## src/rtl/spi_bus_ctrl.sv

```systemverilog
// spi_bus_ctrl
// Turns decoded SPI frames into single or burst accesses on the internal
// memory-mapped bus. It runs the req/ack handshake with a timeout and holds
// read data for the decoder until the decoder has copied it. It also keeps
// sticky error flags.
//
// state    | meaning
// ---------+-------------------------------------------------------------
// IDLE     | no frame in progress; waiting for status_ready
// RD_REQ   | bus read: raise bus_req, then wait for ack or timeout
// RD_HOLD  | read data on rdata; waiting for the decoder's rdata_read
// WR_WAIT  | waiting for the decoder's data_ready (write payload)
// WR_REQ   | bus write: raise bus_req, then wait for ack or timeout
// DRAIN    | frame ended with a request outstanding; finish it, then IDLE
//
// Ports
//   clk, reset          system clock, synchronous active-high reset
//   cs_n_o              decoder chip select (1 = frame inactive)
//   status_ready        pulse: addr/status valid
//   data_ready          pulse: wdata valid
//   rdata_read          pulse: decoder has consumed rdata
//   addr, status, wdata decoder frame fields
//   rdata               read data to the decoder
//   bus_req/we/addr/wdata, bus_ack, bus_rdata   bus handshake
//   busy                controller not idle
//   err_timeout         sticky: a bus access timed out
//   err_proto           sticky: a frame pulse arrived in an illegal state
module spi_bus_ctrl #(
  parameter int                ADDR_W    = 20,
  parameter int                DATA_W    = 16,
  parameter int                ADDR_STEP = 1,
  parameter int                TIMEOUT   = 64,
  parameter logic [DATA_W-1:0] ERR_DATA  = 16'hDEAD
) (
  input  logic              clk,
  input  logic              reset,
  input  logic              cs_n_o,
  input  logic              status_ready,
  input  logic              data_ready,
  input  logic              rdata_read,
  input  logic [ADDR_W-1:0] addr,
  input  logic [3:0]        status,
  input  logic [DATA_W-1:0] wdata,
  output logic [DATA_W-1:0] rdata,
  output logic              bus_req,
  output logic              bus_we,
  output logic [ADDR_W-1:0] bus_addr,
  output logic [DATA_W-1:0] bus_wdata,
  input  logic              bus_ack,
  input  logic [DATA_W-1:0] bus_rdata,
  output logic              busy,
  output logic              err_timeout,
  output logic              err_proto
);

  localparam int CNT_W = (TIMEOUT > 1) ? $clog2(TIMEOUT) : 1;
  localparam logic [CNT_W-1:0] CNT_LAST = CNT_W'(TIMEOUT - 1);

  typedef enum logic [2:0] {
    IDLE    = 3'd0,
    RD_REQ  = 3'd1,
    RD_HOLD = 3'd2,
    WR_WAIT = 3'd3,
    WR_REQ  = 3'd4,
    DRAIN   = 3'd5
  } state_t;

  state_t            state_q,       state_d;
  logic [ADDR_W-1:0] addr_q,        addr_d;
  logic              burst_q,       burst_d;
  logic [DATA_W-1:0] rdata_q,       rdata_d;
  logic              bus_req_q,     bus_req_d;
  logic              bus_we_q,      bus_we_d;
  logic [ADDR_W-1:0] bus_addr_q,    bus_addr_d;
  logic [DATA_W-1:0] bus_wdata_q,   bus_wdata_d;
  logic [CNT_W-1:0]  cnt_q,         cnt_d;
  logic              err_timeout_q, err_timeout_d;
  logic              err_proto_q,   err_proto_d;

  logic req_done;
  logic req_to;
  logic req_finish;

  // Write/burst decode uses status[2:1]; the reserved bits are ignored.
  logic unused_status;
  assign unused_status = status[3] ^ status[0];

  // An ack in the last timeout cycle still counts as a good completion.
  assign req_done   = bus_req_q & bus_ack;
  assign req_to     = bus_req_q & ~bus_ack & (cnt_q == CNT_LAST);
  assign req_finish = req_done | req_to;

  always_comb begin
    state_d       = state_q;
    addr_d        = addr_q;
    burst_d       = burst_q;
    rdata_d       = rdata_q;
    bus_req_d     = bus_req_q;
    bus_we_d      = bus_we_q;
    bus_addr_d    = bus_addr_q;
    bus_wdata_d   = bus_wdata_q;
    cnt_d         = cnt_q;
    err_timeout_d = err_timeout_q;
    err_proto_d   = err_proto_q;

    if (bus_req_q) begin
      cnt_d = cnt_q + CNT_W'(1);
    end

    case (state_q)
      IDLE: begin
        if (status_ready) begin
          addr_d        = addr;
          burst_d       = status[1];
          err_timeout_d = 1'b0;
          err_proto_d   = 1'b0;
          state_d       = status[2] ? WR_WAIT : RD_REQ;
        end
      end

      RD_REQ: begin
        if (!bus_req_q) begin
          if (cs_n_o) begin
            state_d = IDLE;
          end else begin
            bus_req_d  = 1'b1;
            bus_we_d   = 1'b0;
            bus_addr_d = addr_q;
            cnt_d      = '0;
          end
        end else if (req_finish) begin
          bus_req_d = 1'b0;
          rdata_d   = req_done ? bus_rdata : ERR_DATA;
          if (req_to) begin
            err_timeout_d = 1'b1;
          end
          state_d = cs_n_o ? IDLE : RD_HOLD;
        end else if (cs_n_o) begin
          state_d = DRAIN;
        end
      end

      RD_HOLD: begin
        if (cs_n_o) begin
          state_d = IDLE;
        end else if (rdata_read) begin
          if (burst_q) begin
            // Prefetch the next beat while the decoder shifts this one out.
            addr_d  = addr_q + ADDR_W'(ADDR_STEP);
            state_d = RD_REQ;
          end else begin
            state_d = IDLE;
          end
        end
      end

      WR_WAIT: begin
        if (cs_n_o) begin
          state_d = IDLE;
        end else if (data_ready) begin
          bus_wdata_d = wdata;
          state_d     = WR_REQ;
        end
      end

      WR_REQ: begin
        if (!bus_req_q) begin
          if (cs_n_o) begin
            state_d = IDLE;
          end else begin
            bus_req_d  = 1'b1;
            bus_we_d   = 1'b1;
            bus_addr_d = addr_q;
            cnt_d      = '0;
          end
        end else if (req_finish) begin
          bus_req_d = 1'b0;
          if (req_to) begin
            err_timeout_d = 1'b1;
          end
          if (cs_n_o || !burst_q) begin
            state_d = IDLE;
          end else begin
            addr_d  = addr_q + ADDR_W'(ADDR_STEP);
            state_d = WR_WAIT;
          end
        end else if (cs_n_o) begin
          state_d = DRAIN;
        end
      end

      DRAIN: begin
        // The frame is gone, so a late read result is not forwarded to rdata.
        if (req_finish) begin
          bus_req_d = 1'b0;
          if (req_to) begin
            err_timeout_d = 1'b1;
          end
          state_d = IDLE;
        end
      end

      default: begin
        bus_req_d = 1'b0;
        state_d   = IDLE;
      end
    endcase

    // An illegal pulse only raises the flag. Its payload is dropped because
    // the transition logic above never acts on a pulse in these states.
    if (status_ready && state_q != IDLE) begin
      err_proto_d = 1'b1;
    end
    if (data_ready && state_q != WR_WAIT) begin
      err_proto_d = 1'b1;
    end
    if (rdata_read && state_q != RD_HOLD) begin
      err_proto_d = 1'b1;
    end
  end

  always_ff @(posedge clk) begin
    if (reset) begin
      state_q       <= IDLE;
      addr_q        <= '0;
      burst_q       <= 1'b0;
      rdata_q       <= '0;
      bus_req_q     <= 1'b0;
      bus_we_q      <= 1'b0;
      bus_addr_q    <= '0;
      bus_wdata_q   <= '0;
      cnt_q         <= '0;
      err_timeout_q <= 1'b0;
      err_proto_q   <= 1'b0;
    end else begin
      state_q       <= state_d;
      addr_q        <= addr_d;
      burst_q       <= burst_d;
      rdata_q       <= rdata_d;
      bus_req_q     <= bus_req_d;
      bus_we_q      <= bus_we_d;
      bus_addr_q    <= bus_addr_d;
      bus_wdata_q   <= bus_wdata_d;
      cnt_q         <= cnt_d;
      err_timeout_q <= err_timeout_d;
      err_proto_q   <= err_proto_d;
    end
  end

  assign rdata       = rdata_q;
  assign bus_req     = bus_req_q;
  assign bus_we      = bus_we_q;
  assign bus_addr    = bus_addr_q;
  assign bus_wdata   = bus_wdata_q;
  assign busy        = (state_q != IDLE);
  assign err_timeout = err_timeout_q;
  assign err_proto   = err_proto_q;

endmodule

```

## config.mk

```make
export PLATFORM = asap7
export DESIGN_NAME = spi_bus_ctrl
export DESIGN_NICKNAME = d
export VERILOG_FILES = /design/src/rtl/spi_bus_ctrl.sv
export SDC_FILE = /design/constraint.sdc
export NUM_CORES = 1
export LEC_CHECK = 0
export ABC_CLOCK_PERIOD_IN_PS = 380
export BUFFER_PORTS_ARGS = -buffer_cell BUFx2_ASAP7_75t_R
export CAP_MARGIN = 10
export CORE_MARGIN = 1
export CORE_UTILIZATION = 57
export CORNER = BC
export DETAILED_ROUTE_END_ITERATION = 10
export PLACE_DENSITY = 0.84
export SYNTH_ARGS = -nofsm -noshare
export SYNTH_HDL_FRONTEND = slang
export SYNTH_SLANG_ARGS = --single-unit
```

## constraint.sdc

```tcl
# times in ps, capacitances in fF
create_clock -name clk -period 380 [get_ports clk]
set_input_delay 57 -clock clk [delete_from_list [all_inputs] [get_ports clk]]
set_output_delay 57 -clock clk [all_outputs]
set_load 5 [all_outputs]
```

==> results by group, run 1 <==
Placement
  • Placed Instances: 696
  • Instance area at placement: 73.3 µm²
  • Final GP Congestion: 0.541
  • Input/output buffers: 117
  • Post-detailed-placement half-perimeter wirelength: 961 µm

Job
  • Max cap viols: 0

Power
  • Reported leakage power: 45.5 nW
  • Largest voltage drop on the vdd net: 7.58 mV
  • Total power density per cell area: 16500 mW/mm²

Synth
  • Avg Cell Area, Syn: 0.122 µm²
  • Post-synthesis cell area: 65.7 µm²
  • Number of distinct library cells after synthesis: 37
  • Compound-gate portion of the synthesized area: 0.304
  • Synthesized-area fraction occupied by xor and xnor cells: 0.0122
  • Adder and majority gate portion of the synthesized area: 0
  • Post-synthesis cell count: 539
  • Proportion of synthesized chip area in sequential cells: 0.382
  • Simple-gate area share of the yosys netlist: 0.171
  • Count of yosys warnings during synthesis: 1
  • Largest family of logic cells by synthesized area: compound AO/OA/AOI/OAI gates
  • Synthesis-stage register bit count: 86
  • Net count after synthesis: 602

Route
  • Final ANT Viol Nets: 0
  • Drt pass-1 iters: 4
  • DRC violation count after routing: 0
  • Violation count after the first detailed-routing iteration: 237
  • Drt total wl: 1360 µm
  • Average routed wire per standard cell: 1.91 µm
  • DR vias: 5369
  • Vias per inst: 7.54

Clock tree
  • Clock tree from TritonCTS: built
  • Source-to-sink clock delay at the later pin of the worst-skew pair: 48 ps
  • TritonCTS buffer count: 9
  • CTS Hold Buffers Added: 0
  • Root Buffer: BUFx4
  • Post-CTS setup buffer count: 0
  • Clk sinks: 86
  • Post-cts resize count: 0
  • H-tree lvl count: 3
  • Worst-case clock buffer depth: 2
  • Clock slew at reported path FFs: 19 ps

Worst setup path
  • Worst-case reg-to-reg path depth: 4
  • Worst endpoint data arrival time: 319 ps
  • Worst setup path startpoint: state_q[0]$_SDFFE_PP0P_
  • Kind of capture point of the worst setup path: flip-flop
  • Worst setup SP type: flip-flop
  • Maximum fanout encountered on the critical timing path: 19
  • Reg-to-reg critical path endpoint: bus_wdata[7]$_SDFFE_PP0P_
  • Worst path cell trace: INVx1 -> AND4x1 -> NAND2x1 -> OA211x2
  • Register-to-register setup slack: 108 ps
  • Endpoint required time on the critical path: 427 ps
  • Largest stage delay on the critical path: 70 ps
  • Startpoint of the worst register-to-register path: state_q[0]$_SDFFE_PP0P_
  • Worst setup path category: reg2reg
  • Crit path capture: bus_wdata[7]$_SDFFE_PP0P_
  • Slowest cell on the critical path: DFFHQNx1

Cells and area
  • Number of diodes: 0
  • Footprint of the multi-input gates: 32.0 µm²
  • Leading cell types in the layout, fill and taps excluded: BUFx2, INVx1, DFFHQNx1
  • Register Area: 25.1 µm²
  • Fraction of layout instances using a drive strength above 1: 0.356
  • Final-layout fill cell count: 616
  • Non-Filler Instances: 712
  • # nets final: 692
  • Most common cell after layout, fill and taps aside: BUFx2
  • P&R area growth vs syn: 15.0%
  • Summed area of non-filler cells in the final layout: 75.5 µm²

STA
  • Pins over their slew limit: 0
  • Post-route fraction of the period consumed by the critical path: 0.715
  • Final-report hold violation count: 0
  • Aggregate negative setup slack: 0 ps
  • Worst Tran Pin Value: 167 ps
  • Post-route minimum period: 272 ps
  • Max Clock Freq: 3.68 GHz
  • Number of setup violations in the final report: 0
  • Maximum clock skew at final layout: 2.51 ps
  • Worst max-slew margin expressed relative to the limit: 0.477
  • Unrepaired setup endpoints after global routing: false

Floorplan
  • I/O Pins: 120
  • FP Rows: 39
  • Total die area: 162 µm²
  • Core Area: 113 µm²
  • X dimension of the die: 12.7 µm
  • Die Y: 12.7 µm
  • Initial core utilization: 0.583

Outcome
  • Outcome: completed

Hold path
  • Type of the most critical hold path: in2reg

Global routing
  • Gr usage total: 0.103
  • Wire length of the first global-routing pass: 2230 µm
  • Vias in the first global route: 4849
  • Residual overflow from global routing: 0
  • Pin count of the biggest net entering global routing: 44
## through the flow
step	total power, mW	setup slack, ps	hold slack (ps)	utilization
global placement	0.982	111	44.2	0.651
detailed placement	0.988	107	44.0	0.651
finish	1.24	108	26.8	0.671
floorplan	0.929	163	40.3	-
CTS	1.25	114	25.3	0.671
global route	1.28	99.7	24.4	0.671
## cells in the mapped netlist, drive strengths merged
cell type | instances | area (µm²)
AND2 | 16 | 1.40
AND3 | 16 | 1.40
AND4 | 6 | 0.612
AND5 | 4 | 0.467
AO21 | 51 | 4.46
AO22 | 7 | 0.919
AO221 | 18 | 2.62
AO31 | 1 | 0.233
AO32 | 19 | 2.22
AOI21 | 7 | 0.816
AOI211 | 3 | 0.525
AOI22 | 1 | 0.146
AOI221 | 4 | 0.816
BUF | 43 | 3.62
DFFHQN | 86 | 25.1
INV | 112 | 4.94
NAND2 | 8 | 0.700
NOR2 | 27 | 2.42
NOR3 | 2 | 0.321
OA21 | 11 | 1.12
OA211 | 41 | 4.78
OA22 | 1 | 0.146
OA31 | 1 | 0.219
OAI21 | 7 | 0.816
OAI22 | 1 | 0.146
OR2 | 4 | 0.350
OR3 | 20 | 1.75
OR4 | 15 | 1.59
OR5 | 2 | 0.233
XOR2 | 5 | 0.802
## cell type report
type / instances / share of cell area
repair buffers: 122 / 0.119
multi-input cells: 298 / 0.424
flip-flops and latches: 86 / 0.332
clock buffers: 16 / 0.0297
well taps: 78 / 0.0301
inverters: 112 / 0.0654
## flip-flops by register name, indices dropped and copies added (netlist names), 3 cells and up
| signal | count |
|---|---|
| state_q | 3 |
| bus_addr | 20 |
| bus_wdata | 16 |
| cnt_q | 6 |
| addr_q | 20 |
| rdata | 16 |
## how the worst min path moves through the flow
stage / from / end / slack (ps) / depth (start not counted)
floorplan: addr_q[12]$_SDFFE_PP0P_ / addr_q[12]$_SDFFE_PP0P_ / 40 / 1
global placement: addr_q[12]$_SDFFE_PP0P_ / addr_q[12]$_SDFFE_PP0P_ / 44 / 1
detailed placement: addr_q[12]$_SDFFE_PP0P_ / addr_q[12]$_SDFFE_PP0P_ / 44 / 1
CTS: addr[18] / addr_q[18]$_SDFFE_PP0P_ / 25 / 3
global route: wdata[8] / bus_wdata[8]$_SDFFE_PP0P_ / 24 / 2
finish: addr[18] / addr_q[18]$_SDFFE_PP0P_ / 27 / 3
## power breakdown
part	switching (mW)	internal [mW]	total, mW	leakage (nW)
clock network	0.117	0.149	0.266	1.90
registers	0.0556	0.441	0.496	14.1
logic	0.265	0.217	0.482	29.5
total	0.438	0.807	1.24	45.5
## logic make-up after synthesis
group | count (synthesis)
compound gates | 173
xor+xnor | 5
buf+inv | 155
flops | 86
simple gates | 120
## metal layers
| metal | track usage | wire length, µm | up-vias |
|---|---|---|---|
| M6 | 0 | 0 | 0 |
| M2 | 0.231 | 492 | 2840 |
| M7 | 0 | 0 | - |
| M1 | - | - | 2054 |
| M3 | 0.203 | 662 | 391 |
| M5 | 0.0406 | 65 | 0 |
| M4 | 0.0295 | 141 | 84 |
## worst max-delay path, delay by kind of cell, from the launching register on
kind,cells,cell delay [ps]
flops,1,70
compound gates,1,38
buf+inv,1,37
simple gates,2,119
Note: power is estimated with default switching activity, not from simulation.
==> run 2, diff against run 1 <==
==> config.mk (replaced) <==
export PLATFORM = asap7
export DESIGN_NAME = spi_bus_ctrl
export DESIGN_NICKNAME = d
export VERILOG_FILES = /design/src/rtl/spi_bus_ctrl.sv
export SDC_FILE = /design/constraint.sdc
export NUM_CORES = 1
export LEC_CHECK = 0
export ABC_CLOCK_PERIOD_IN_PS = 240
export BUFFER_PORTS_ARGS = -buffer_cell BUFx2_ASAP7_75t_R
export CAP_MARGIN = 10
export CORE_MARGIN = 1
export CORE_UTILIZATION = 50
export CORNER = BC
export DETAILED_ROUTE_END_ITERATION = 10
export PLACE_DENSITY = 0.79
export SYNTH_ARGS = -nofsm -noshare
export SYNTH_HDL_FRONTEND = slang
export SYNTH_SLANG_ARGS = --single-unit
==> constraint.sdc (replaced) <==
# times in ps, capacitances in fF
create_clock -name clk -period 240 [get_ports clk]
set_input_delay 36 -clock clk [delete_from_list [all_inputs] [get_ports clk]]
set_output_delay 36 -clock clk [all_outputs]
set_load 5 [all_outputs]
==> run 2 against run 1 <==
Critical path depth unchanged. Utilization shrank 7.3 points. Global-route usage is 0.78 points lower. Critical endpoint is now busy. Largest cell class unchanged. Die area grew 12%. Via count down 0.30%.
==> results by group, run 2 (synthesis results as in run 1) <==
Outcome
  • Outcome: completed (unchanged)

Worst setup path
  • Kind of capture point of the worst setup path: output pin (was flip-flop)
  • Worst path cell trace: BUFx3 -> AND3x1 -> INVx1 -> BUFx2 (was INVx1 -> AND4x1 -> NAND2x1 -> OA211x2)
  • Worst setup path category: reg2out (was reg2reg)
  • Endpoint required time on the critical path: 204 ps (was 427 ps)
  • Slowest cell on the critical path: DFFHQNx1 (unchanged)
  • Worst endpoint data arrival time: 195 ps (was 319 ps)
  • Worst setup SP type: flip-flop (unchanged)
  • Largest stage delay on the critical path: 61 ps (was 70 ps)
  • Maximum fanout encountered on the critical timing path: 9 (was 19)

Clock tree
  • Clock slew at reported path FFs: 20 ps (was 19 ps)
  • Root Buffer: BUFx4 (unchanged)
  • Clock tree from TritonCTS: built (unchanged)
  • TritonCTS buffer count: 9 (unchanged)
  • Post-CTS setup buffer count: 0 (unchanged)
  • CTS Hold Buffers Added: 0 (unchanged)
  • H-tree lvl count: 3 (unchanged)
  • Post-cts resize count: 0 (unchanged)
  • Clk sinks: 86 (unchanged)
  • Source-to-sink clock delay at the later pin of the worst-skew pair: 48 ps (about the same)
  • Worst-case clock buffer depth: 2 (unchanged)

Power
  • Reported leakage power: 47.5 nW (was 45.5 nW)
  • Total power density per cell area: 25700 mW/mm² (was 16500 mW/mm²)
  • Largest voltage drop on the vdd net: 6.89 mV (was 7.58 mV)

Route
  • Drt total wl: 1390 µm (was 1360 µm)
  • Highest routed layer: M5 (unchanged)
  • Drt pass-1 iters: 6 (was 4)
  • DRC violation count after routing: 0 (unchanged)
  • Average routed wire per standard cell: 1.89 µm (was 1.91 µm)
  • Vias per inst: 7.28 (was 7.54)
  • Final ANT Viol Nets: 0 (unchanged)
  • DR vias: 5353 (was 5369)
  • Violation count after the first detailed-routing iteration: 214 (was 237)
  • Routed wire length on M3: 634 µm (was 662 µm)
  • M4 Routed Length: 157 µm (was 141 µm)
  • M2 wire length: 527 µm (was 492 µm)

STA
  • Post-route fraction of the period consumed by the critical path: 0.961
  • Final-report hold violation count: 0 (unchanged)
  • Number of setup violations in the final report: 0 (unchanged)
  • Unrepaired setup endpoints after global routing: false (unchanged)
  • Worst Tran Pin Value: 109 ps (was 167 ps)
  • Worst max-slew margin expressed relative to the limit: 0.660 (was 0.477)
  • Pins over their slew limit: 0 (unchanged)
  • Post-route minimum period: 231 ps
  • Maximum clock skew at final layout: 2.92 ps (was 2.51 ps)
  • Aggregate negative setup slack: 0 ps (unchanged)
  • Max Clock Freq: 4.33 GHz

Global routing
  • Residual overflow from global routing: 0 (unchanged)
  • Vias in the first global route: 5089 (was 4849)
  • Pin count of the biggest net entering global routing: 59 (was 44)
  • Wire length of the first global-routing pass: 2260 µm (was 2230 µm)
  • Gr usage total: 0.0950 (was 0.103)

Floorplan
  • X dimension of the die: 13.5 µm (was 12.7 µm)
  • Core Area: 129 µm² (was 113 µm²)
  • Initial core utilization: 0.508 (was 0.583)
  • I/O Pins: 120 (unchanged)
  • Total die area: 181 µm² (was 162 µm²)
  • FP Rows: 42 (was 39)
  • Die Y: 13.5 µm (was 12.7 µm)

Job
  • Max cap viols: 0 (unchanged)

Cells and area
  • P&R area growth vs syn: 17.6% (was 15.0%)
  • # nets final: 709 (was 692)
  • Summed area of non-filler cells in the final layout: 77.2 µm² (was 75.5 µm²)
  • Fraction of layout instances using a drive strength above 1: 0.373 (was 0.356)
  • Number of diodes: 0 (unchanged)
  • Most common cell after layout, fill and taps aside: BUFx2 (unchanged)
  • Leading cell types in the layout, fill and taps excluded: BUFx2, INVx1, DFFHQNx1 (unchanged)

Placement
  • Post-detailed-placement half-perimeter wirelength: 983 µm (was 961 µm)
  • Input/output buffers: 117 (unchanged)
  • Final GP Congestion: 0.555 (was 0.541)
  • Instance area at placement: 75.2 µm² (was 73.3 µm²)

Hold path
  • Type of the most critical hold path: in2reg (unchanged)
==> run 2: cell types whose count changed in the layout (fill, tap and decap cells not counted), sizes merged <==
cell and delta:
BUF +16, INV +1
==> run 2: per-stage QoR <==
step / hold WS (ps) / instances / total power [mW] / utilization / setup WS, ps
finish: 5.49 / 735 / 1.98 / 0.598 / 9.29
global route: 3.02 / 735 / 2.04 / 0.598 / 2.28
CTS: 4.22 / 735 / 1.99 / 0.598 / 9.33
floorplan: 40.3 / 539 / 1.47 / - / 23.0
global placement: 44.3 / 719 / 1.60 / 0.582 / 15.1
detailed placement: 44.4 / 719 / 1.61 / 0.582 / 14.4
==> run 2: critical path: cells and delay by family, from the launching register on <==
family                 cells  cell delay, ps
buffers and inverters      3              53
DFF                        1              61
and+or+nand+nor            1              30
==> run 2: area by class of cell <==
class                      instances  area, µm²
timing repair buffer             139       10.7
sequential                        86       25.1
fill                             696       52.0
tap                               84       2.45
inverter                         112       4.94
clock inverter                     1     0.0729
multi-input combinational        298       32.0
clock buffer                      15       1.97
==> run 2: report_power, final <==
group	switching, mW	internal (mW)
Sequential	0.0745	0.698
Clock	0.187	0.205
Combinational	0.444	0.375
==> run 2: final timing paths <==
| path | start | to | slack [ps] | cells after the start |
|---|---|---|---|---|
| max | state_q[0]$_SDFFE_PP0P_ | busy | 9 | 4 |
| min | addr[9] | addr_q[9]$_SDFFE_PP0P_ | 5 | 3 |
| max reg2reg | state_q[1]$_SDFFE_PP0P_ | addr_q[14]$_SDFFE_PP0P_ | 13 | 6 |
| min reg2reg | addr_q[12]$_SDFFE_PP0P_ | addr_q[12]$_SDFFE_PP0P_ | 44 | 1 |
==> run 2: metal layers <==
metal / vias to the layer above / track usage
M1: 2088 / -
M2: 2782 / 0.221
M3: 403 / 0.177
M4: 80 / 0.0328
M5: 0 / 0.0348
M6: 0 / 0
M7: - / 0
==> run 3, diff against run 2 <==
==> config.mk (replaced) <==
export PLATFORM = asap7
export DESIGN_NAME = spi_bus_ctrl
export DESIGN_NICKNAME = d
export VERILOG_FILES = /design/src/rtl/spi_bus_ctrl.sv
export SDC_FILE = /design/constraint.sdc
export NUM_CORES = 1
export LEC_CHECK = 0
export ABC_CLOCK_PERIOD_IN_PS = 240
export CAP_MARGIN = 10
export CORE_MARGIN = 1
export CORE_UTILIZATION = 57
export CORNER = BC
export DETAILED_ROUTE_END_ITERATION = 10
export DONT_BUFFER_PORTS = 1
export GPL_TIMING_DRIVEN = 0
export PLACE_DENSITY = 0.78
export SYNTH_ARGS = -nofsm -noshare
export SYNTH_HDL_FRONTEND = slang
export SYNTH_SLANG_ARGS = --single-unit
==> constraint.sdc (replaced) <==
# times in ps, capacitances in fF
create_clock -name clk -period 240 [get_ports clk]
set_input_delay 36 -clock clk [delete_from_list [all_inputs] [get_ports clk]]
set_output_delay 36 -clock clk [all_outputs]
set_load 0.5 [all_outputs]
==> run 3 against run 2 <==
Clock power rose by 3%. Final cell count down 8.4%. First-iteration DRC count shrank 15%. Count of clock-buffer cells in the layout decreased by 3. Die area fell by 11%. Combinational power fell by 13%. Worst setup slack got worse by 1.4 ps.
==> results by group, run 3 (synthesis results as in run 1) <==
Clock tree
  • Root Buffer: BUFx4 (unchanged)
  • CTS Hold Buffers Added: 39 (was 0)
  • Source-to-sink clock delay at the later pin of the worst-skew pair: 51 ps (was 48 ps)
  • Clock tree from TritonCTS: built (unchanged)
  • Clk sinks: 86 (unchanged)
  • TritonCTS buffer count: 9 (unchanged)
  • Post-CTS setup buffer count: 0 (unchanged)
  • H-tree lvl count: 3 (unchanged)
  • Clock slew at reported path FFs: 25 ps (was 20 ps)
  • Post-cts resize count: 0 (unchanged)
  • Worst-case clock buffer depth: 2 (unchanged)

Worst setup path
  • Worst endpoint data arrival time: 274 ps (was 195 ps)
  • Endpoint required time on the critical path: 282 ps (was 204 ps)
  • Worst setup SP type: flip-flop (unchanged)
  • Worst setup path category: reg2reg (was reg2out)
  • Reg-to-reg critical path endpoint: rdata[11]$_SDFFE_PP0P_ (was addr_q[14]$_SDFFE_PP0P_)
  • Register-to-register setup slack: 8 ps (was 13 ps)
  • Kind of capture point of the worst setup path: flip-flop (was output pin)
  • Startpoint of the worst register-to-register path: bus_req$_SDFFE_PP0P_ (was state_q[1]$_SDFFE_PP0P_)
  • Worst-case reg-to-reg path depth: 8 (was 6)
  • Maximum fanout encountered on the critical timing path: 10 (was 9)

STA
  • Hold Slack: 1.36 ps (was 5.49 ps)
  • Post-route fraction of the period consumed by the critical path: 0.967 (was 0.961)
  • Post-route minimum period: 232 ps (was 231 ps)
  • Unrepaired setup endpoints after global routing: false (unchanged)
  • Final-report hold violation count: 0 (unchanged)
  • Max Clock Freq: 4.31 GHz (was 4.33 GHz)
  • Worst Tran Pin Value: 59.2 ps (was 109 ps)
  • Pins over their slew limit: 0 (unchanged)
  • Maximum clock skew at final layout: 4.68 ps (was 2.92 ps)
  • Aggregate negative setup slack: 0 ps (unchanged)
  • Worst max-slew margin expressed relative to the limit: 0.815 (was 0.660)
  • Worst path setup slack after routing: 7.90 ps (was 9.29 ps)
  • Number of setup violations in the final report: 0 (unchanged)

Global routing
  • Pin count of the biggest net entering global routing: 16 (was 59)
  • M3 track utilization from global routing: 0.208 (was 0.177)
  • M4 usage in global routing: 0.0444 (was 0.0328)
  • Gr usage total: 0.110 (was 0.0950)
  • Vias in the first global route: 4848 (was 5089)
  • M2 Usage GRT: 0.250 (was 0.221)
  • Residual overflow from global routing: 0 (unchanged)
  • Wire length of the first global-routing pass: 2340 µm (was 2260 µm)
  • Global route hottest layer: M2 (unchanged)

Cells and area
  • Most common cell after layout, fill and taps aside: INVx1 (was BUFx2)
  • P&R area growth vs syn: 11.4% (was 17.6%)
  • Summed area of non-filler cells in the final layout: 73.2 µm² (was 77.2 µm²)
  • Number of diodes: 0 (unchanged)
  • Leading cell types in the layout, fill and taps excluded: INVx1, DFFHQNx1, BUFx2 (was BUFx2, INVx1, DFFHQNx1)
  • Fraction of layout instances using a drive strength above 1: 0.314 (was 0.373)
  • Final-layout fill cell count: 580 (was 696)
  • # nets final: 653 (was 709)

Placement
  • Post-detailed-placement half-perimeter wirelength: 1080 µm (was 983 µm)
  • Instance area at placement: 67.9 µm² (was 75.2 µm²)
  • Final GP Congestion: 0.564 (was 0.555)
  • Post-place setup slack: 8.55 ps (was 14.4 ps)
  • Input/output buffers: 0 (was 117)

Floorplan
  • I/O Pins: 120 (unchanged)
  • Core Area: 113 µm² (was 129 µm²)
  • Initial core utilization: 0.583 (was 0.508)
  • X dimension of the die: 12.7 µm (was 13.5 µm)
  • Total die area: 162 µm² (was 181 µm²)
  • FP Rows: 39 (was 42)
  • Die Y: 12.7 µm (was 13.5 µm)

Hold path
  • Hold path cells: 2 (was 3)
  • Hold Path Origin: addr[11] (was addr[9])
  • Type of the most critical hold path: in2reg (unchanged)
  • Destination of the worst hold path: addr_q[11]$_SDFFE_PP0P_ (was addr_q[9]$_SDFFE_PP0P_)

Route
  • M4 Routed Length: 188 µm (was 157 µm)
  • M2 wire length: 537 µm (was 527 µm)
  • Final ANT Viol Nets: 0 (unchanged)
  • Routed wire length on M3: 667 µm (was 634 µm)
  • DRC violation count after routing: 0 (unchanged)
  • Drt pass-1 iters: 4 (was 6)
  • Average routed wire per standard cell: 2.18 µm (was 1.89 µm)
  • Vias per inst: 7.73 (was 7.28)
  • Drt total wl: 1470 µm (was 1390 µm)
  • Violation count after the first detailed-routing iteration: 181 (was 214)
  • DR vias: 5204 (was 5353)

Power
  • Reported leakage power: 44.2 nW (was 47.5 nW)
  • Total power density per cell area: 25700 mW/mm² (about the same)
  • Largest voltage drop on the vdd net: 10.1 mV (was 6.89 mV)

Outcome
  • Outcome: completed (unchanged)

Job
  • Max cap viols: 0 (unchanged)
## run 3: worst max-delay path by stage
stage                               from                     end  slack, ps  cells after the start
CTS                 bus_req$_SDFFE_PP0P_  rdata[10]$_SDFFE_PP0P_         11                      8
global placement    bus_req$_SDFFE_PP0P_  rdata[11]$_SDFFE_PP0P_         11                      8
floorplan           bus_req$_SDFFE_PP0P_  rdata[10]$_SDFFE_PP0P_         23                      8
finish              bus_req$_SDFFE_PP0P_  rdata[11]$_SDFFE_PP0P_          8                      8
detailed placement  bus_req$_SDFFE_PP0P_  rdata[11]$_SDFFE_PP0P_          9                      8
global route        bus_req$_SDFFE_PP0P_  rdata[11]$_SDFFE_PP0P_          3                      8
## run 3: layer usage
layer / share of wire / vias up
M7: 0 / -
M5: 0.049 / 2
M4: 0.13 / 78
M2: 0.37 / 2733
M1: - / 1976
M3: 0.45 / 415
M6: 0.0014 / 0
## run 3: power by group
part           internal [mW]  switching (mW)  leakage [nW]  total, mW
clock network          0.196           0.206          1.77      0.402
logic                  0.339           0.376          28.4      0.715
registers              0.697          0.0670          14.1      0.764
## run 3: area by class of cell
cell class / instances / area [µm²] / area share
buffer: 43 / 3.62 / 0.0494
tap: 78 / 2.27 / 0.0311
timing repair buffer: 40 / 2.92 / 0.0398
inverter: 112 / 4.94 / 0.0675
multi-input combinational: 298 / 32.0 / 0.438
clock buffer: 12 / 1.71 / 0.0233
sequential: 86 / 25.1 / 0.343
clock inverter: 4 / 0.612 / 0.00837
## run 3: stage by stage
stage                      util  total power, mW  instances
after CTS                 0.649             1.88        672
after global placement    0.603             1.47        617
after floorplan               -             1.40        539
after global routing      0.650             1.94        673
final                     0.650             1.88        673
after detailed placement  0.603             1.48        617
## run 3: critical path, cell delays in order, from the launching register on
cell and delay [ps]:
DFFHQNx1 40, BUFx6f 19, OR4x1 24, BUFx3 19, OA22x2 23, OR4x1 39, BUFx3 24, AO221x1 26
INVx2 5
